`src/rtl/t5_lsu_if.sv`:
```
// Data-side Wishbone-style bus between the load/store unit and memory.
interface t5_lsu_if;
    logic [31:0] dwb_adr_o;
    logic [31:0] dwb_dat_o;
    logic [3:0]  dwb_sel_o;
    logic        dwb_we_o;
    logic        dwb_stb_o;
    logic        dwb_cyc_o;
    logic [31:0] dwb_dat_i;
    logic        dwb_ack_i;

    modport master (
        output dwb_adr_o, dwb_dat_o, dwb_sel_o, dwb_we_o, dwb_stb_o, dwb_cyc_o,
        input  dwb_dat_i, dwb_ack_i
    );

    modport slave (
        input  dwb_adr_o, dwb_dat_o, dwb_sel_o, dwb_we_o, dwb_stb_o, dwb_cyc_o,
        output dwb_dat_i, dwb_ack_i
    );
endinterface

```
`src/rtl/t5_lsu.sv`:
```
// Load/store unit: one bus transaction per LOAD/STORE with a stall, a bus
// timeout, a misalignment pulse and load-data lane extraction.
module t5_lsu #(
    parameter logic [7:0] TOUT = 8'd255
) (
    input  logic        sclk,
    input  logic        srst_n,
    input  logic [4:0]  xopc,
    input  logic [2:0]  xfn3,
    input  logic [31:0] xbpc,
    input  logic [31:0] xdat,
    input  logic [31:0] malu,
    t5_lsu_if.master    dwb,
    output logic        lstl,
    output logic [31:0] mdat,
    output logic [4:0]  mopc,
    output logic        mmis,
    output logic        mberr
);

    typedef enum logic {ST_IDLE = 1'b0, ST_BUSY = 1'b1} state_t;

    state_t      state_q, state_d;
    logic [31:0] adr_q, adr_d;
    logic [31:0] dat_q, dat_d;
    logic [31:0] mdat_q, mdat_d;
    logic [3:0]  sel_q, sel_d;
    logic        we_q, we_d;
    logic [1:0]  lane_q, lane_d;
    logic [7:0]  cnt_q, cnt_d;
    logic [4:0]  mopc_q, mopc_d;
    logic        mmis_q, mmis_d;
    logic        mberr_q, mberr_d;

    logic is_load_s, is_store_s, is_mem_s, mis_s, lreq_s;
    logic busy_s, ack_s, timeout_s, lstl_s;

    function automatic logic [3:0] lane_sel(input logic [1:0] size, input logic [1:0] ofs);
        case (size)
            2'b00:   lane_sel = 4'b0001 << ofs;
            2'b01:   lane_sel = ofs[1] ? 4'b1100 : 4'b0011;
            default: lane_sel = 4'b1111;
        endcase
    endfunction

    function automatic logic [31:0] fmt_load(input logic [31:0] rd, input logic [2:0] fn3,
                                             input logic [1:0] ofs);
        logic [7:0]  b;
        logic [15:0] h;
        case (ofs)
            2'b00:   b = rd[7:0];
            2'b01:   b = rd[15:8];
            2'b10:   b = rd[23:16];
            default: b = rd[31:24];
        endcase
        h = ofs[1] ? rd[31:16] : rd[15:0];
        case (fn3[1:0])
            2'b00:   fmt_load = fn3[2] ? {24'h000000, b} : {{24{b[7]}}, b};
            2'b01:   fmt_load = fn3[2] ? {16'h0000, h} : {{16{h[15]}}, h};
            default: fmt_load = rd;
        endcase
    endfunction

    // Opcode decode, alignment check, timeout detection and the stall.
    always_comb begin
        is_load_s  = (xopc == 5'b00000);
        is_store_s = (xopc == 5'b01000);
        is_mem_s   = is_load_s | is_store_s;
        mis_s      = ((xfn3[1:0] == 2'b01) & xbpc[0]) |
                     ((xfn3[1:0] == 2'b10) & (xbpc[1:0] != 2'b00));
        lreq_s     = is_mem_s & ~mis_s;
        busy_s     = (state_q == ST_BUSY);
        ack_s      = busy_s & dwb.dwb_ack_i;
        timeout_s  = busy_s & ~dwb.dwb_ack_i & (cnt_q == TOUT);
        lstl_s     = (~busy_s & lreq_s) | (busy_s & ~dwb.dwb_ack_i & ~timeout_s);
    end

    // Next-state and next-output computation for the IDLE/BUSY sequencer.
    always_comb begin
        state_d = state_q;
        adr_d   = adr_q;
        dat_d   = dat_q;
        sel_d   = sel_q;
        we_d    = we_q;
        lane_d  = lane_q;
        cnt_d   = cnt_q;
        mdat_d  = mdat_q;
        mmis_d  = 1'b0;
        mberr_d = 1'b0;
        mopc_d  = lstl_s ? mopc_q : xopc;
        case (state_q)
            ST_IDLE: begin
                if (lreq_s) begin
                    state_d = ST_BUSY;
                    adr_d   = {xbpc[31:2], 2'b00};
                    dat_d   = xdat;
                    sel_d   = lane_sel(xfn3[1:0], xbpc[1:0]);
                    we_d    = is_store_s;
                    lane_d  = xbpc[1:0];
                    cnt_d   = 8'd0;
                end else begin
                    mdat_d = malu;
                    mmis_d = is_mem_s & mis_s;
                end
            end
            ST_BUSY: begin
                // An acknowledge in the timeout cycle still completes the access.
                if (ack_s) begin
                    state_d = ST_IDLE;
                    if (!we_q) begin
                        mdat_d = fmt_load(dwb.dwb_dat_i, xfn3, lane_q);
                    end else begin
                        mdat_d = mdat_q;
                    end
                end else if (timeout_s) begin
                    state_d = ST_IDLE;
                    mberr_d = 1'b1;
                end else begin
                    cnt_d = cnt_q + 8'd1;
                end
            end
            default: begin
                state_d = ST_IDLE;
            end
        endcase
    end

    // State and output registers; reset aborts any bus cycle in flight.
    always_ff @(posedge sclk or negedge srst_n) begin
        if (!srst_n) begin
            state_q <= ST_IDLE;
            adr_q   <= 32'h0000_0000;
            dat_q   <= 32'h0000_0000;
            sel_q   <= 4'b0000;
            we_q    <= 1'b0;
            lane_q  <= 2'b00;
            cnt_q   <= 8'd0;
            mdat_q  <= 32'h0000_0000;
            mopc_q  <= 5'h0D;
            mmis_q  <= 1'b0;
            mberr_q <= 1'b0;
        end else begin
            state_q <= state_d;
            adr_q   <= adr_d;
            dat_q   <= dat_d;
            sel_q   <= sel_d;
            we_q    <= we_d;
            lane_q  <= lane_d;
            cnt_q   <= cnt_d;
            mdat_q  <= mdat_d;
            mopc_q  <= mopc_d;
            mmis_q  <= mmis_d;
            mberr_q <= mberr_d;
        end
    end

    assign dwb.dwb_adr_o = adr_q;
    assign dwb.dwb_dat_o = dat_q;
    assign dwb.dwb_sel_o = sel_q;
    assign dwb.dwb_we_o  = we_q;
    assign dwb.dwb_cyc_o = busy_s;
    assign dwb.dwb_stb_o = busy_s;
    assign lstl          = lstl_s;
    assign mdat          = mdat_q;
    assign mopc          = mopc_q;
    assign mmis          = mmis_q;
    assign mberr         = mberr_q;

endmodule

```
`src/flat_wrapper.sv`:
```
// flat-port wrapper written by rule: the top's interface ports become plain ports
module t5_lsu_flat 
#(
    parameter logic [7:0] TOUT = 8'd255
)
  (sclk, srst_n, xopc, xfn3, xbpc, xdat, malu, lstl, mdat, mopc, mmis, mberr, dwb_dwb_adr_o, dwb_dwb_dat_o, dwb_dwb_sel_o, dwb_dwb_we_o, dwb_dwb_stb_o, dwb_dwb_cyc_o, dwb_dwb_dat_i, dwb_dwb_ack_i);
  t5_lsu_if dwb_i ();
  input  logic sclk;
  input  logic srst_n;
  input  logic [4:0] xopc;
  input  logic [2:0] xfn3;
  input  logic [31:0] xbpc;
  input  logic [31:0] xdat;
  input  logic [31:0] malu;
  output logic lstl;
  output logic [31:0] mdat;
  output logic [4:0] mopc;
  output logic mmis;
  output logic mberr;
  output wire logic [$bits(dwb_i.dwb_adr_o)-1:0] dwb_dwb_adr_o;
  output wire logic [$bits(dwb_i.dwb_dat_o)-1:0] dwb_dwb_dat_o;
  output wire logic [$bits(dwb_i.dwb_sel_o)-1:0] dwb_dwb_sel_o;
  output wire logic [$bits(dwb_i.dwb_we_o)-1:0] dwb_dwb_we_o;
  output wire logic [$bits(dwb_i.dwb_stb_o)-1:0] dwb_dwb_stb_o;
  output wire logic [$bits(dwb_i.dwb_cyc_o)-1:0] dwb_dwb_cyc_o;
  input wire logic [$bits(dwb_i.dwb_dat_i)-1:0] dwb_dwb_dat_i;
  input wire logic [$bits(dwb_i.dwb_ack_i)-1:0] dwb_dwb_ack_i;
  assign dwb_dwb_adr_o = dwb_i.dwb_adr_o;
  assign dwb_dwb_dat_o = dwb_i.dwb_dat_o;
  assign dwb_dwb_sel_o = dwb_i.dwb_sel_o;
  assign dwb_dwb_we_o = dwb_i.dwb_we_o;
  assign dwb_dwb_stb_o = dwb_i.dwb_stb_o;
  assign dwb_dwb_cyc_o = dwb_i.dwb_cyc_o;
  assign dwb_i.dwb_dat_i = dwb_dwb_dat_i;
  assign dwb_i.dwb_ack_i = dwb_dwb_ack_i;
  t5_lsu #(.TOUT(TOUT)) u_core (.sclk(sclk), .srst_n(srst_n), .xopc(xopc), .xfn3(xfn3), .xbpc(xbpc), .xdat(xdat), .malu(malu), .dwb(dwb_i), .lstl(lstl), .mdat(mdat), .mopc(mopc), .mmis(mmis), .mberr(mberr));
endmodule
```
`config.mk`:
```
export PLATFORM = ihp-sg13g2
export DESIGN_NAME = t5_lsu_flat
export DESIGN_NICKNAME = d
export VERILOG_FILES = /design/src/rtl/t5_lsu_if.sv /design/src/rtl/t5_lsu.sv /design/src/flat_wrapper.sv
export SDC_FILE = /design/constraint.sdc
export NUM_CORES = 1
export LEC_CHECK = 0
export ABC_AREA = 1
export BUFFER_PORTS_ARGS = -buffer_cell sg13g2_buf_2
export CORE_MARGIN = 35
export CORE_UTILIZATION = 51
export CTS_BUF_LIST = sg13g2_buf_4
export CTS_CLUSTER_SIZE = 6
export DETAILED_ROUTE_END_ITERATION = 10
export GPL_ROUTABILITY_DRIVEN = 0
export PLACE_DENSITY_LB_ADDON = 0.15
export SLEW_MARGIN = 20
export SYNTH_ARGS = -nofsm -noshare
export SYNTH_HDL_FRONTEND = slang
export SYNTH_SLANG_ARGS = --single-unit
```
`constraint.sdc`:
```
create_clock -name sclk -period 1.4 [get_ports sclk]
set_clock_uncertainty 0.15 [all_clocks]
set_input_delay 0.07 -clock sclk [delete_from_list [all_inputs] [get_ports sclk]]
set_output_delay 0.07 -clock sclk [all_outputs]
set_load 0.01 [all_outputs]
```
# ---- Yosys cells after proc, flatten, opt, wreduce, memory -nomap -nowiden
# Cells that the tools add are included.
dict set report word_totals {
  reg_bits 117
  in_bits 139
}
dict set report op_classes {
  add_sub_neg 1
  eq_ne 12
  shifts 1
  mux 24
  bitwise_logic 16
  n_reduce_logical 7
}
# op count
set ops {}
lappend ops {{$mux W32} 5}
lappend ops {{$pmux W32 S2} 2}
lappend ops {{$mux W8} 3}
lappend ops {{$pmux W8 S3} 1}
lappend ops {{$mux W16} 1}
lappend ops {{$pmux W8 S2} 1}
lappend ops {{$ne A2 B2 Y1 const B} 5}
lappend ops {{$and A1 B1 Y1} 9}
lappend ops {{$add A8 B1 Y8 const B} 1}
lappend ops {{$eq A8 B8 Y1 const B} 1}
lappend ops {{$mux W1} 8}
lappend ops {{$pmux W4 S2} 1}
lappend ops {{$reduce_and A3 Y1} 2}
lappend ops {{$eq A5 B4 Y1 const B} 1}
lappend ops {{$logic_not A5 Y1} 1}
lappend ops {{$eq A2 B1 Y1 const B} 2}
lappend ops {{$eq A2 B2 Y1 const B} 2}
lappend ops {{$logic_not A2 Y1} 2}
lappend ops {{$mux W4} 1}
lappend ops {{$not A1 Y1} 4}
lappend ops {{$shl A1 B2 Y4 const A} 1}
lappend ops {{$or A1 B1 Y1} 3}
lappend ops {{$ne A2 B1 Y1 const B} 1}
lappend ops {{$pmux W1 S2} 1}
lappend ops {{2 further kinds} 2}

# ---- Depth between registers and ports, before layout
# Gate-level depths: netlist (run 1).
dict set report logic_depth {
  word_depth 7
  mapped_depth 11
}

# ---- Worst setup path after synthesis (run 1)
# No wires, ideal clock.
dict set report synth_path {
  path_kind {register -> register}
  start {register u_core.state_q (netlist: u_core.dwb.dwb_cyc_o)}
  end {register u_core.dat_q[10] (netlist: u_core.dwb.dwb_dat_o[10])}
  setup_ps 118
  t_arrival_ps 1020
  setup_slack_ps 112
  path_stages_with_launch 8
  path_buffers 4
  path_cell_list {dfrbpq_1 buf_2 nor4_1 nand2_1 buf_8 buf_8 buf_2 mux2_1}
}
dict set report synth_via {
  elab_chain_cells 2
}
# item line
set synth_lines {}
lappend synth_lines {{start, declared} t5_lsu.sv:23} ;# state_t state_q, state_d;
lappend synth_lines {{start signal, assigned} t5_lsu.sv:143} ;# state_q <= state_d;
lappend synth_lines {{$not A1 Y1 (no source line)} --}
lappend synth_lines {{$reduce_and A2 Y1 (no source line)} --}
lappend synth_lines {{end signal, assigned} t5_lsu.sv:145} ;# dat_q <= dat_d;
lappend synth_lines {{end, declared} t5_lsu.sv:25} ;# logic [31:0] dat_q, dat_d;
# Every way passes these cells.
# A chain may end at the register's enable or synchronous reset.

# ---- Final worst setup path (run 1)
dict set report layout_path {
  start {register u_core.cnt_q[0]}
  end {output port lstl}
}
dict set report layout_via {
  elab_chain_cells 5
}
# item line
set layout_lines {}
lappend layout_lines {{start, declared} t5_lsu.sv:30} ;# logic [7:0] cnt_q, cnt_d;
lappend layout_lines {{start signal, assigned} t5_lsu.sv:149} ;# cnt_q <= cnt_d;
lappend layout_lines {{$eq A8 B8 Y1} t5_lsu.sv:74} ;# timeout_s = busy_s & ~dwb.dwb_ack_i & (cnt_q == TOUT);
lappend layout_lines {{$and A1 B1 Y1} t5_lsu.sv:74}
lappend layout_lines {{$not A1 Y1} t5_lsu.sv:75} ;# lstl_s = (~busy_s & lreq_s) | (busy_s & ~dwb.dwb_ack_i & ~timeout_s);
lappend layout_lines {{$and A1 B1 Y1} t5_lsu.sv:75}
lappend layout_lines {{$or A1 B1 Y1} t5_lsu.sv:75}
lappend layout_lines {{end, declared} flat_wrapper.sv:15} ;# output logic lstl;
# Every way passes these cells.

==> results of run 1 <==
==> through the flow <==
stage,setup TNS [ps],std cells
after floorplan,0,582
after global placement,0,880
after detailed placement,-114.3,880
after CTS,-148.8,1102
after global routing,-1322,1104
final,-57.34,1104
==> worst register-to-register path, stage delays in order (launching register included) <==
cell	delay [ps]
dfrbpq_1	270
nand2_1	100
o21ai_1	70
nand2_1	90
nand2_1	90
nand2_2	140
buf_2	150
nand3_1	60
nand3_1	80
nand2_1	60
==> cells by family (layout without fill, tap and decap cells) <==
family | Yosys count | in the layout | share of synthesized area
DFF | 117 | 117 | 0.5512
and+or+nand+nor | 241 | 241 | 0.1958
other | 1 | 2 | 0.0006980
muxes | 65 | 65 | 0.1134
buffers and inverters | 76 | 598 | 0.06352
AOI/OAI and AO/OA | 81 | 81 | 0.07532
==> flip-flops by register name, summed over array words and instances (netlist names), 2 cells and up <==
signal                flops
u_core.mopc               5
u_core.dwb.dwb_adr_o     30
u_core.cnt_q              8
u_core.lane_q             2
u_core.dwb.dwb_dat_o     32
u_core.dwb.dwb_sel_o      4
u_core.mdat              32
==> routing by layer <==
| layer | routed length, microns | GRT usage | vias up |
|---|---|---|---|
| Metal3 | 15100 | 0.1496 | 275 |
| Metal1 | - | - | 3083 |
| Metal4 | 1857 | 0.002198 | 0 |
| Metal5 | 0 | 0 | - |
| Metal2 | 20810 | 0.2846 | 3121 |
==> worst paths after layout <==
kind / slack (ps) / end / cells past startpoint
min in group asynchronous: 290 / u_core.mopc[4] / 3
worst max-delay path: -60 / lstl / 7
worst min register to register: 140 / u_core.mdat[29] / 2
worst max register to register: 10 / u_core.mdat[26] / 9
max in group asynchronous: 390 / u_core.dwb.dwb_adr_o[31] / 4
worst min-delay path: 50 / u_core.dwb.dwb_sel_o[1] / 7
==> area by class of cell <==
type	instances	area, sq um
flip-flops and latches	117	5737
inverters	36	210.5
multi-input cells	387	4035
repair buffers	502	5670
fillers	699	3500
clock inverters	11	59.88
tie cells	2	14.52
clock buffers	49	711.2
==> what timing repair did <==
item,CTS,global route
endpoints found under the hold margin,129,0
hold buffers,145,0
pin swaps,3,8
gates resized for setup,7,12
setup buffers,18,6
endpoints found under the setup margin,5,38
gates cloned,0,0
==> power groups by stage <==
| stage | Clock [uW] | Sequential [uW] | Combinational [uW] |
|---|---|---|---|
| floorplan | 0 | 5610 | 583 |
| global placement | 0 | 5520 | 1610 |
| detailed placement | 0 | 5530 | 1640 |
| CTS | 2270 | 5500 | 1910 |
| global route | 2460 | 5560 | 2090 |
| finish | 2280 | 5510 | 1940 |
==> layout by cell type, fill, tap and decap left out, types with 39 or more instances in the layout <==
master,instances
inv_1,43
nand2_1,89
mux2_1,65
dlygate4sd3_1,145
nand3_1,58
buf_4,57
buf_2,261
dfrbpq_1,114
buf_1,77
a21oi_1,39
==> Yosys cell counts, types with 3 or more instances <==
cell / count / area [sq um]
a21o_1: 5 / 63.50
nand2_1: 91 / 660.4
nor3_1: 7 / 63.50
buf_2: 11 / 99.79
nand2_2: 23 / 250.4
a22oi_1: 17 / 184.4
mux2_1: 65 / 1179
inv_1: 32 / 174.2
o21ai_1: 20 / 181.4
dfrbpq_1: 117 / 5732
buf_4: 7 / 101.6
buf_8: 5 / 117.9
nand3_1: 58 / 526.2
a21oi_1: 39 / 353.8
nor2b_1: 3 / 27.22
nand2b_1: 30 / 272.2
nor2_1: 24 / 174.2
buf_1: 16 / 116.1
==> metrics, run 1 <==
outcome=finished with violations; failing checks=max-fanout violations, negative setup slack; Critical Path, Cell by Cell=nand3_1 -> buf_1 -> nor3_2 -> nand4_1 -> nand2_2 -> nand2_2 -> buf_8; Cell variety after synth=27; Avg Inst Size Synth=17.90 sq um; Final Hold Fails=0; Post-Syn Area=about 10000 sq um; Clock Latency Late Sink=approximately 380 ps; CP most frequent cell=nand2_2; Setup crit start kind=register; CTS clock-pin slew for the worst setup and hold paths=40 ps; initial antenna violation count=0; critical path arrival=between 1000 and 1500 ps; number of buffers added on ports=247; switching power=~2100 uW; via density per instance=between 5 and 6; worst-path fanout max=2; maximum clock path buffer count=3; final setup fails=1; Hold/Removal Path Class=in -> reg; initial detailed-routing violation count=between 400 and 500; Worst Tran Pin Value=between 200 and 300 ps; post-route antenna net violation count=0; FF+latch count, synth=between 100 and 150; Max-slew headroom=0.8999; Fmax achieved=0.6862 GHz; die height=around 210 microns; Post-Synthesis Cells=about 580; smallest hold slack=between 50 and 60 ps; share of power burned in registers=0.566; max-cap viol count=0; hold wc startpoint=xopc[0]; maximum vdd drop=about 0.0080 V; well tap count=0; routed wire length per instance=34.21 microns; placed instance area=13070 sq um; max-fanout violation count=1; R2R Path Start=u_core.lane_q[1]; CTS tree=built; largest net degree at the start of global routing=17; Largest stage delay, worst path=~190 ps; first drt pass iteration count=5; clock power share=0.234; Crit path required time=1180 ps; gr ovfl total=0; I/O pins=250; vias in the first global route=6492; Setup Crit Path Kind=reg -> out; DP HPWL=approximately 26 mm; share of cells above drive strength 1=0.3324; TritonCTS Buffers=49; crit-path leading delay family=simple AND/OR/NAND/NOR gates; Nets=roughly 1200; fin crit period=roughly 1500 ps; RSZ-0062 raised after global routing=yes; Die W=~210 microns; Pint=approximately 7600 uW; final core utilization=0.8245; ant diodes=0; DR DRC count=0; Worst Setup End Kind=primary output; Buf+Inv Stages, Crit Path=2; DIE AREA=between 40000 and 50000 sq um; Area Overhead vs Synth=58.09%; Initial Utilization=0.5215; clock root buffer=buf_4; Sw Share=0.2186; PwrDens=~590 nW/um^2; Leakage=0.3921 uW; Final Worst Setup Slack=-57.34 ps; Post-Place Setup Slack=-47.41 ps; core area=~20000 sq um; Critical Path Slowest Stage Cell=dfrbpq_2; CP Launch Point=u_core.cnt_q[0]; post-synthesis sequential area ratio=0.5512; global-route wire length before repair=between 50 and 60 mm; Post-synth top flop=dfrbpq_1; Comb power frac=0.200; vias=roughly 6500; Final period util=1.041; all-layer global routing usage=0.1055; Tot Pwr=around 10000 uW; Core Rows=37; max-slew violations=0; Ys Warns=1; htree depth=5; Clock Sink Count=approximately 120; fin area=approximately 16000 sq um; total routed wirelength=about 38 mm
(Power assumes the default switching activity.)
==> run 2, diff against run 1 <==
--- a/config.mk
+++ b/config.mk
@@ -8,7 +8,7 @@
 export ABC_AREA = 1
 export BUFFER_PORTS_ARGS = -buffer_cell sg13g2_buf_2
 export CORE_MARGIN = 35
-export CORE_UTILIZATION = 51
+export CORE_UTILIZATION = 40
 export CTS_BUF_LIST = sg13g2_buf_4
 export CTS_CLUSTER_SIZE = 6
 export DETAILED_ROUTE_END_ITERATION = 10
==> metrics, run 2 (synthesis gave the netlist of run 1 again) <==
Setup Crit Path Kind=reg -> out (unchanged); DR DRC count=0 (unchanged); outcome=finished with violations (unchanged); Max-slew headroom=0.9028 (was 0.8999); clock root buffer=buf_4 (unchanged); max-slew violations=0 (unchanged); Final Worst Setup Slack=-134.7 ps (was -57.34 ps); failing checks=max-fanout violations, negative setup slack (unchanged); commonest non-fill, non-tap cell in the layout=buf_2 (unchanged); RSZ-0062 raised after global routing=yes (unchanged); Hold Path End=u_core.mdat[14] (was u_core.dwb.dwb_sel_o[1]); gr ovfl total=0 (unchanged); PwrDens=590.6 nW/um^2 (was 592.4 nW/um^2); worst-path fanout max=2 (unchanged); smallest hold slack=36.98 ps (was 54.51 ps); fin crit period=1535 ps (was 1457 ps); vias in the first global route=6428 (was 6492); Crit path required time=1180 ps (about the same); die height=231.2 microns (was 212.8 microns); vias=6106 (was 6479); number of buffers added on ports=247 (unchanged); CTS tree=built (unchanged); R2R Setup Slk=-130 ps (was 10 ps); htree depth=5 (unchanged); final setup fails=9 (was 1); Final Hold Fails=0 (unchanged); Post-Place Setup Slack=-51.27 ps (was -47.41 ps); CTS clock-pin slew for the worst setup and hold paths=40 ps (about the same); routed wire length per instance=33.01 microns (was 34.21 microns); placed instance area=13070 sq um (about the same); Clock Latency Late Sink=390 ps (was 380 ps); ant diodes=0 (unchanged); fill count=1167 (was 699); DP HPWL=27.07 mm (was 26.05 mm); fin area=16400 sq um (was 16440 sq um); most frequent cells in the layout=buf_2, dlygate4sd3_1, dfrbpq_1 (unchanged); initial antenna violation count=0 (unchanged); Hold Path Stages=7 (unchanged); first drt pass iteration count=4 (was 5); total routed wirelength=36.28 mm (was 37.77 mm); Die W=231.2 microns (was 212.8 microns); TritonCTS Buffers=49 (unchanged); Hold/Removal Path Class=in -> reg (unchanged); R2R Path Start=u_core.cnt_q[2] (was u_core.lane_q[1]); Worst Setup End Kind=primary output (unchanged); Final period util=1.096 (was 1.041); global-route wire length before repair=51.29 mm (was 52.39 mm); wire length on Metal2=20.03 mm (was 20.81 mm); WL Metal4=1.036 mm (was 1.857 mm); hold wc startpoint=xfn3[1] (was xopc[0]); DIE AREA=53470 sq um (was 45280 sq um); initial detailed-routing violation count=326 (was 480); reg2reg end=u_core.mberr (was u_core.mdat[26]); maximum clock path buffer count=3 (unchanged); Tot Pwr=9684 uW (was 9739 uW); critical path arrival=1310 ps (was 1240 ps); share of cells above drive strength 1=0.3421 (was 0.3324); largest net degree at the start of global routing=17 (unchanged); Core Rows=41 (was 37); max-fanout violation count=1 (unchanged); all-layer global routing usage=0.08652 (was 0.1055); max-cap viol count=0 (unchanged); maximum vdd drop=0.01407 V (was 0.007962 V); Clock Sink Count=117 (unchanged); via density per instance=5.556 (was 5.869); Initial Utilization=0.4173 (was 0.5215); I/O pins=250 (unchanged); Nets=1229 (was 1234); Worst Tran Pin Value=243.6 ps (was 251.0 ps); post-route antenna net violation count=0 (unchanged); core area=24920 sq um (was 19940 sq um); Leakage=0.6897 uW (was 0.3921 uW); Setup crit start kind=register (unchanged); Area Overhead vs Synth=57.69% (was 58.09%); reg2reg path depth=13 (was 9); Fmax achieved=0.6516 GHz (was 0.6862 GHz); well tap count=0 (unchanged); WL Metal3=15.21 mm (was 15.10 mm)
-- run 2: layout make-up --
| cell class | count | area (sq um) | share of cell area |
|---|---|---|---|
| sequential | 117 | 5739 | 0.3500 |
| timing repair buffer | 497 | 5630 | 0.3434 |
| multi-input combinational | 387 | 4032 | 0.2459 |
| clock buffer | 49 | 711.2 | 0.04338 |
| inverter | 36 | 210.5 | 0.01284 |
| clock inverter | 11 | 59.88 | 0.003652 |
| tie | 2 | 14.52 | 0.0008853 |
-- run 2: critical path, stage by stage, from the launching register on --
cell and delay (ps):
dfrbpq_2 190, nand3_1 130, nor3_2 120, nand4_1 130, buf_1 110, nand2_2 40, nand2_2 60, buf_8 90
buf_8 70
-- run 2: worst max-delay path by stage --
| stage | startpoint | end | slack, ps | depth (start not counted) |
|---|---|---|---|---|
| 2_1_floorplan | u_core.dwb.dwb_cyc_o | u_core.dwb.dwb_dat_o[10] | 110 | 7 |
| 3_3_place_gp | u_core.dwb.dwb_cyc_o | u_core.cnt_q[6] | 10 | 7 |
| 3_5_place_dp | xopc[0] | u_core.cnt_q[7] | -50 | 10 |
| 4_1_cts | u_core.cnt_q[1] | lstl | -170 | 7 |
| 5_1_grt | u_core.cnt_q[0] | lstl | -270 | 8 |
| 6_report | u_core.cnt_q[2] | lstl | -130 | 8 |
-- run 2: stage by stage --
step / instances / util / setup TNS [ps]
finish: 1099 / 0.6580 / -392.1
floorplan: 582 / - / 0
global placement: 881 / 0.5246 / 0
CTS: 1101 / 0.6567 / -1030
global route: 1099 / 0.6580 / -1660
detailed placement: 881 / 0.5246 / -516.0
-- run 2: what timing repair did --
item	in CTS	in global routing
endpoints found under the hold margin	135	0
endpoints found under the setup margin	45	35
hold buffers	141	0
setup buffers	19	2
pin swaps	5	4
resized for setup	14	12
-- run 2: report_power, final --
| group | total [uW] | switching, uW | internal (uW) |
|---|---|---|---|
| clock | 2260 | 964 | 1300 |
| sequential | 5510 | 230 | 5280 |
| combinational | 1920 | 880 | 1040 |
-- run 2: layer usage --
layer   vias to the layer above  global-route usage  part of all wire
Metal2                     2872              0.2221              0.55
Metal1                     3070                   -                 -
Metal4                        2           0.0006320             0.029
Metal5                        -                   0          0.000055
Metal3                      162              0.1325              0.42
==> run 3, diff against run 2 <==
--- a/config.mk
+++ b/config.mk
@@ -9,10 +9,11 @@
 export BUFFER_PORTS_ARGS = -buffer_cell sg13g2_buf_2
 export CORE_MARGIN = 35
 export CORE_UTILIZATION = 40
-export CTS_BUF_LIST = sg13g2_buf_4
+export CTS_BUF_LIST = sg13g2_buf_16
 export CTS_CLUSTER_SIZE = 6
 export DETAILED_ROUTE_END_ITERATION = 10
 export GPL_ROUTABILITY_DRIVEN = 0
+export HOLD_SLACK_MARGIN = 0.1
 export PLACE_DENSITY_LB_ADDON = 0.15
 export SLEW_MARGIN = 20
 export SYNTH_ARGS = -nofsm -noshare
==> metrics, run 3 (synthesis gave the netlist of run 1 again) <==
share of power burned in registers=0.390 (was 0.569); Clock Sink Count=117 (unchanged); failing checks=max-fanout violations (was max-fanout violations, negative setup slack); Die W=231.2 microns (unchanged); R2R Setup Slk=60 ps (was -130 ps); first drt pass iteration count=5 (was 4); DR DRC count=0 (unchanged); core area=24920 sq um (unchanged); Tot Pwr=14200 uW (was 9684 uW); Setup Crit Path Kind=in -> out (was reg -> out); gr ovfl total=0 (unchanged); Final Hold Fails=0 (unchanged); max-cap viol count=0 (unchanged); Nets=1236 (was 1229); Top Metal Used=Metal5 (unchanged); reg2reg path depth=10 (was 13); post-route antenna net violation count=0 (unchanged); Max-slew headroom=0.9039 (was 0.9028); Core Rows=41 (unchanged); reg2reg end=u_core.mdat[27] (was u_core.mberr); hold wc startpoint=xfn3[0] (was xfn3[1]); I/O pins=250 (unchanged); Crit path required time=1180 ps (about the same); Pint=11420 uW (was 7611 uW); max-slew violations=0 (unchanged); htree depth=5 (unchanged); fill count=1017 (was 1167); Setup crit start kind=input port (was register); Final Worst Setup Slack=10.35 ps (was -134.7 ps); CTS tree=built (unchanged); initial detailed-routing violation count=305 (was 326); Fmax achieved=0.7196 GHz (was 0.6516 GHz); global-route wire length before repair=52.21 mm (was 51.29 mm); WL Metal4=1.343 mm (was 1.036 mm); clock root buffer=buf_16 (was buf_4); share of cells above drive strength 1=0.3454 (was 0.3421); Area Overhead vs Synth=72.97% (was 57.69%); all-layer global routing usage=0.08840 (was 0.08652); Final period util=0.9926 (was 1.096); RSZ-0062 raised after global routing=yes (unchanged); Initial Utilization=0.4173 (unchanged); final setup fails=0 (was 9); most frequent cells in the layout=buf_2, dlygate4sd3_1, dfrbpq_1 (unchanged); WL Metal3=15.17 mm (was 15.21 mm); PwrDens=789.3 nW/um^2 (was 590.6 nW/um^2); Sw Share=0.1953 (was 0.2140); DIE AREA=53470 sq um (unchanged); Largest stage delay, worst path=400 ps (was 190 ps); largest net degree at the start of global routing=17 (unchanged); commonest non-fill, non-tap cell in the layout=buf_2 (unchanged); register area=5739 sq um (unchanged); Hold Path End=u_core.mdat[2] (was u_core.mdat[14]); maximum vdd drop=0.01591 V (was 0.01407 V); number of buffers added on ports=247 (unchanged); worst-path fanout max=6 (was 2); switching power=2773 uW (was 2073 uW); clock power share=0.474 (was 0.233); Post-Place Setup Slack=-51.27 ps (unchanged); total routed wirelength=37.02 mm (was 36.28 mm); Critical Path, Cell by Cell=buf_2 -> dlygate4sd3_1 -> inv_2 -> nand2_1 -> a22oi_1 -> nand2_2 -> buf_4 -> nand2_2 -> buf_8 -> buf_8 (was nand3_1 -> nor3_2 -> nand4_1 -> buf_1 -> nand2_2 -> nand2_2 -> buf_8 -> buf_8); via density per instance=5.596 (was 5.556); ant diodes=0 (unchanged); Hold Path Stages=7 (unchanged); R2R Path Start=u_core.dwb.dwb_cyc_o (was u_core.cnt_q[2]); Worst Setup End Kind=primary output (unchanged); critical path arrival=1170 ps (was 1310 ps); max-fanout violation count=1 (unchanged); Critical Path Slowest Stage Cell=dlygate4sd3_1 (was dfrbpq_2); Clock Latency Late Sink=280 ps (was 390 ps); Worst Tran Pin Value=241.0 ps (was 243.6 ps); Comb power frac=0.137 (was 0.198); setup tns final=0 ps (was -392.1 ps); Hold/Removal Path Class=in -> reg (unchanged); wire length on Metal2=20.49 mm (was 20.03 mm); routed wire length per instance=33.47 microns (was 33.01 microns); outcome=finished with violations (unchanged); Leakage=0.6496 uW (was 0.6897 uW); TritonCTS Buffers=49 (unchanged); fin crit period=1390 ps (was 1535 ps); DP HPWL=27.07 mm (unchanged); multi-input logic area=4035 sq um (was 4032 sq um); crit-path leading delay family=buffers and inverters (was simple AND/OR/NAND/NOR gates); Buf+Inv Stages, Crit Path=6 (was 3); maximum clock path buffer count=3 (unchanged); well tap count=0 (unchanged); vias=6189 (was 6106); initial antenna violation count=1 (was 0); CTS clock-pin slew for the worst setup and hold paths=20 ps (was 40 ps); vias in the first global route=6427 (was 6428); die height=231.2 microns (unchanged)
[run 3: changes by cell type in the layout (fill, tap and decap cells not counted)]
cell           before  now
buf_1              69   71
buf_16              0   49
inv_1              43   42
nand2_2            27   28
buf_2             266  269
inv_2               2    3
nand2_1            87   86
dlygate4sd3_1     141  142
buf_4              58   10
[run 3: routing by layer]
| layer | vias up | track usage |
|---|---|---|
| Metal4 | 2 | 0.002133 |
| Metal1 | 3093 | - |
| Metal3 | 176 | 0.1334 |
| Metal5 | - | 0 |
| Metal2 | 2918 | 0.2280 |
[run 3: cell type report]
| class | count | area share |
|---|---|---|
| multi-input cells | 387 | 0.2244 |
| flip-flops and latches | 117 | 0.3191 |
| repair buffers | 504 | 0.3171 |
| clock buffers | 49 | 0.1236 |
| clock inverters | 11 | 0.003329 |
| inverters | 36 | 0.01180 |
| tie cells | 2 | 0.0008070 |
[run 3: worst max-delay path by stage]
stage,startpoint,end,cells after the start
floorplan,u_core.dwb.dwb_cyc_o,u_core.dwb.dwb_dat_o[10],7
global placement,u_core.dwb.dwb_cyc_o,u_core.cnt_q[6],7
detailed placement,xopc[0],u_core.cnt_q[7],10
CTS,u_core.cnt_q[2],lstl,7
global route,u_core.cnt_q[0],lstl,7
finish,xbpc[0],lstl,10
[run 3: per-stage QoR]
stage               area, sq um  hold slack, ps  cells  utilization
CTS                       17850           112.1   1098       0.7163
detailed placement        13070           108.3    881       0.5246
global route              17990           136.7   1106       0.7217
finish                    17990           118.5   1106       0.7217
global placement          13070           106.2    881       0.5246
floorplan                 10410           17.01    582            -
[run 3: timing repair]
item | CTS | global route
pin swaps | 4 | 10
endpoints found under the setup margin | 25 | 53
hold buffers | 142 | 4
hold endpoints to repair | 135 | 5
resized for setup | 12 | 18
setup buffers | 16 | 12
[run 3: tightest hold or removal path, stage by stage]
cell and delay, ps:
buf_2 70, inv_1 50, nand2_2 110, nand2b_1 80
a22oi_1 50, nand2_1 40, nand2_1 40
[run 3: power by group through the flow]
stage               Sequential (uW)  Combinational, uW  Clock (uW)
finish                         5530               1940        6720
detailed placement             5530               1650           0
global route                   5580               2100        6940
global placement               5530               1620           0
CTS                            5520               1910        6740
floorplan                      5610                583           0
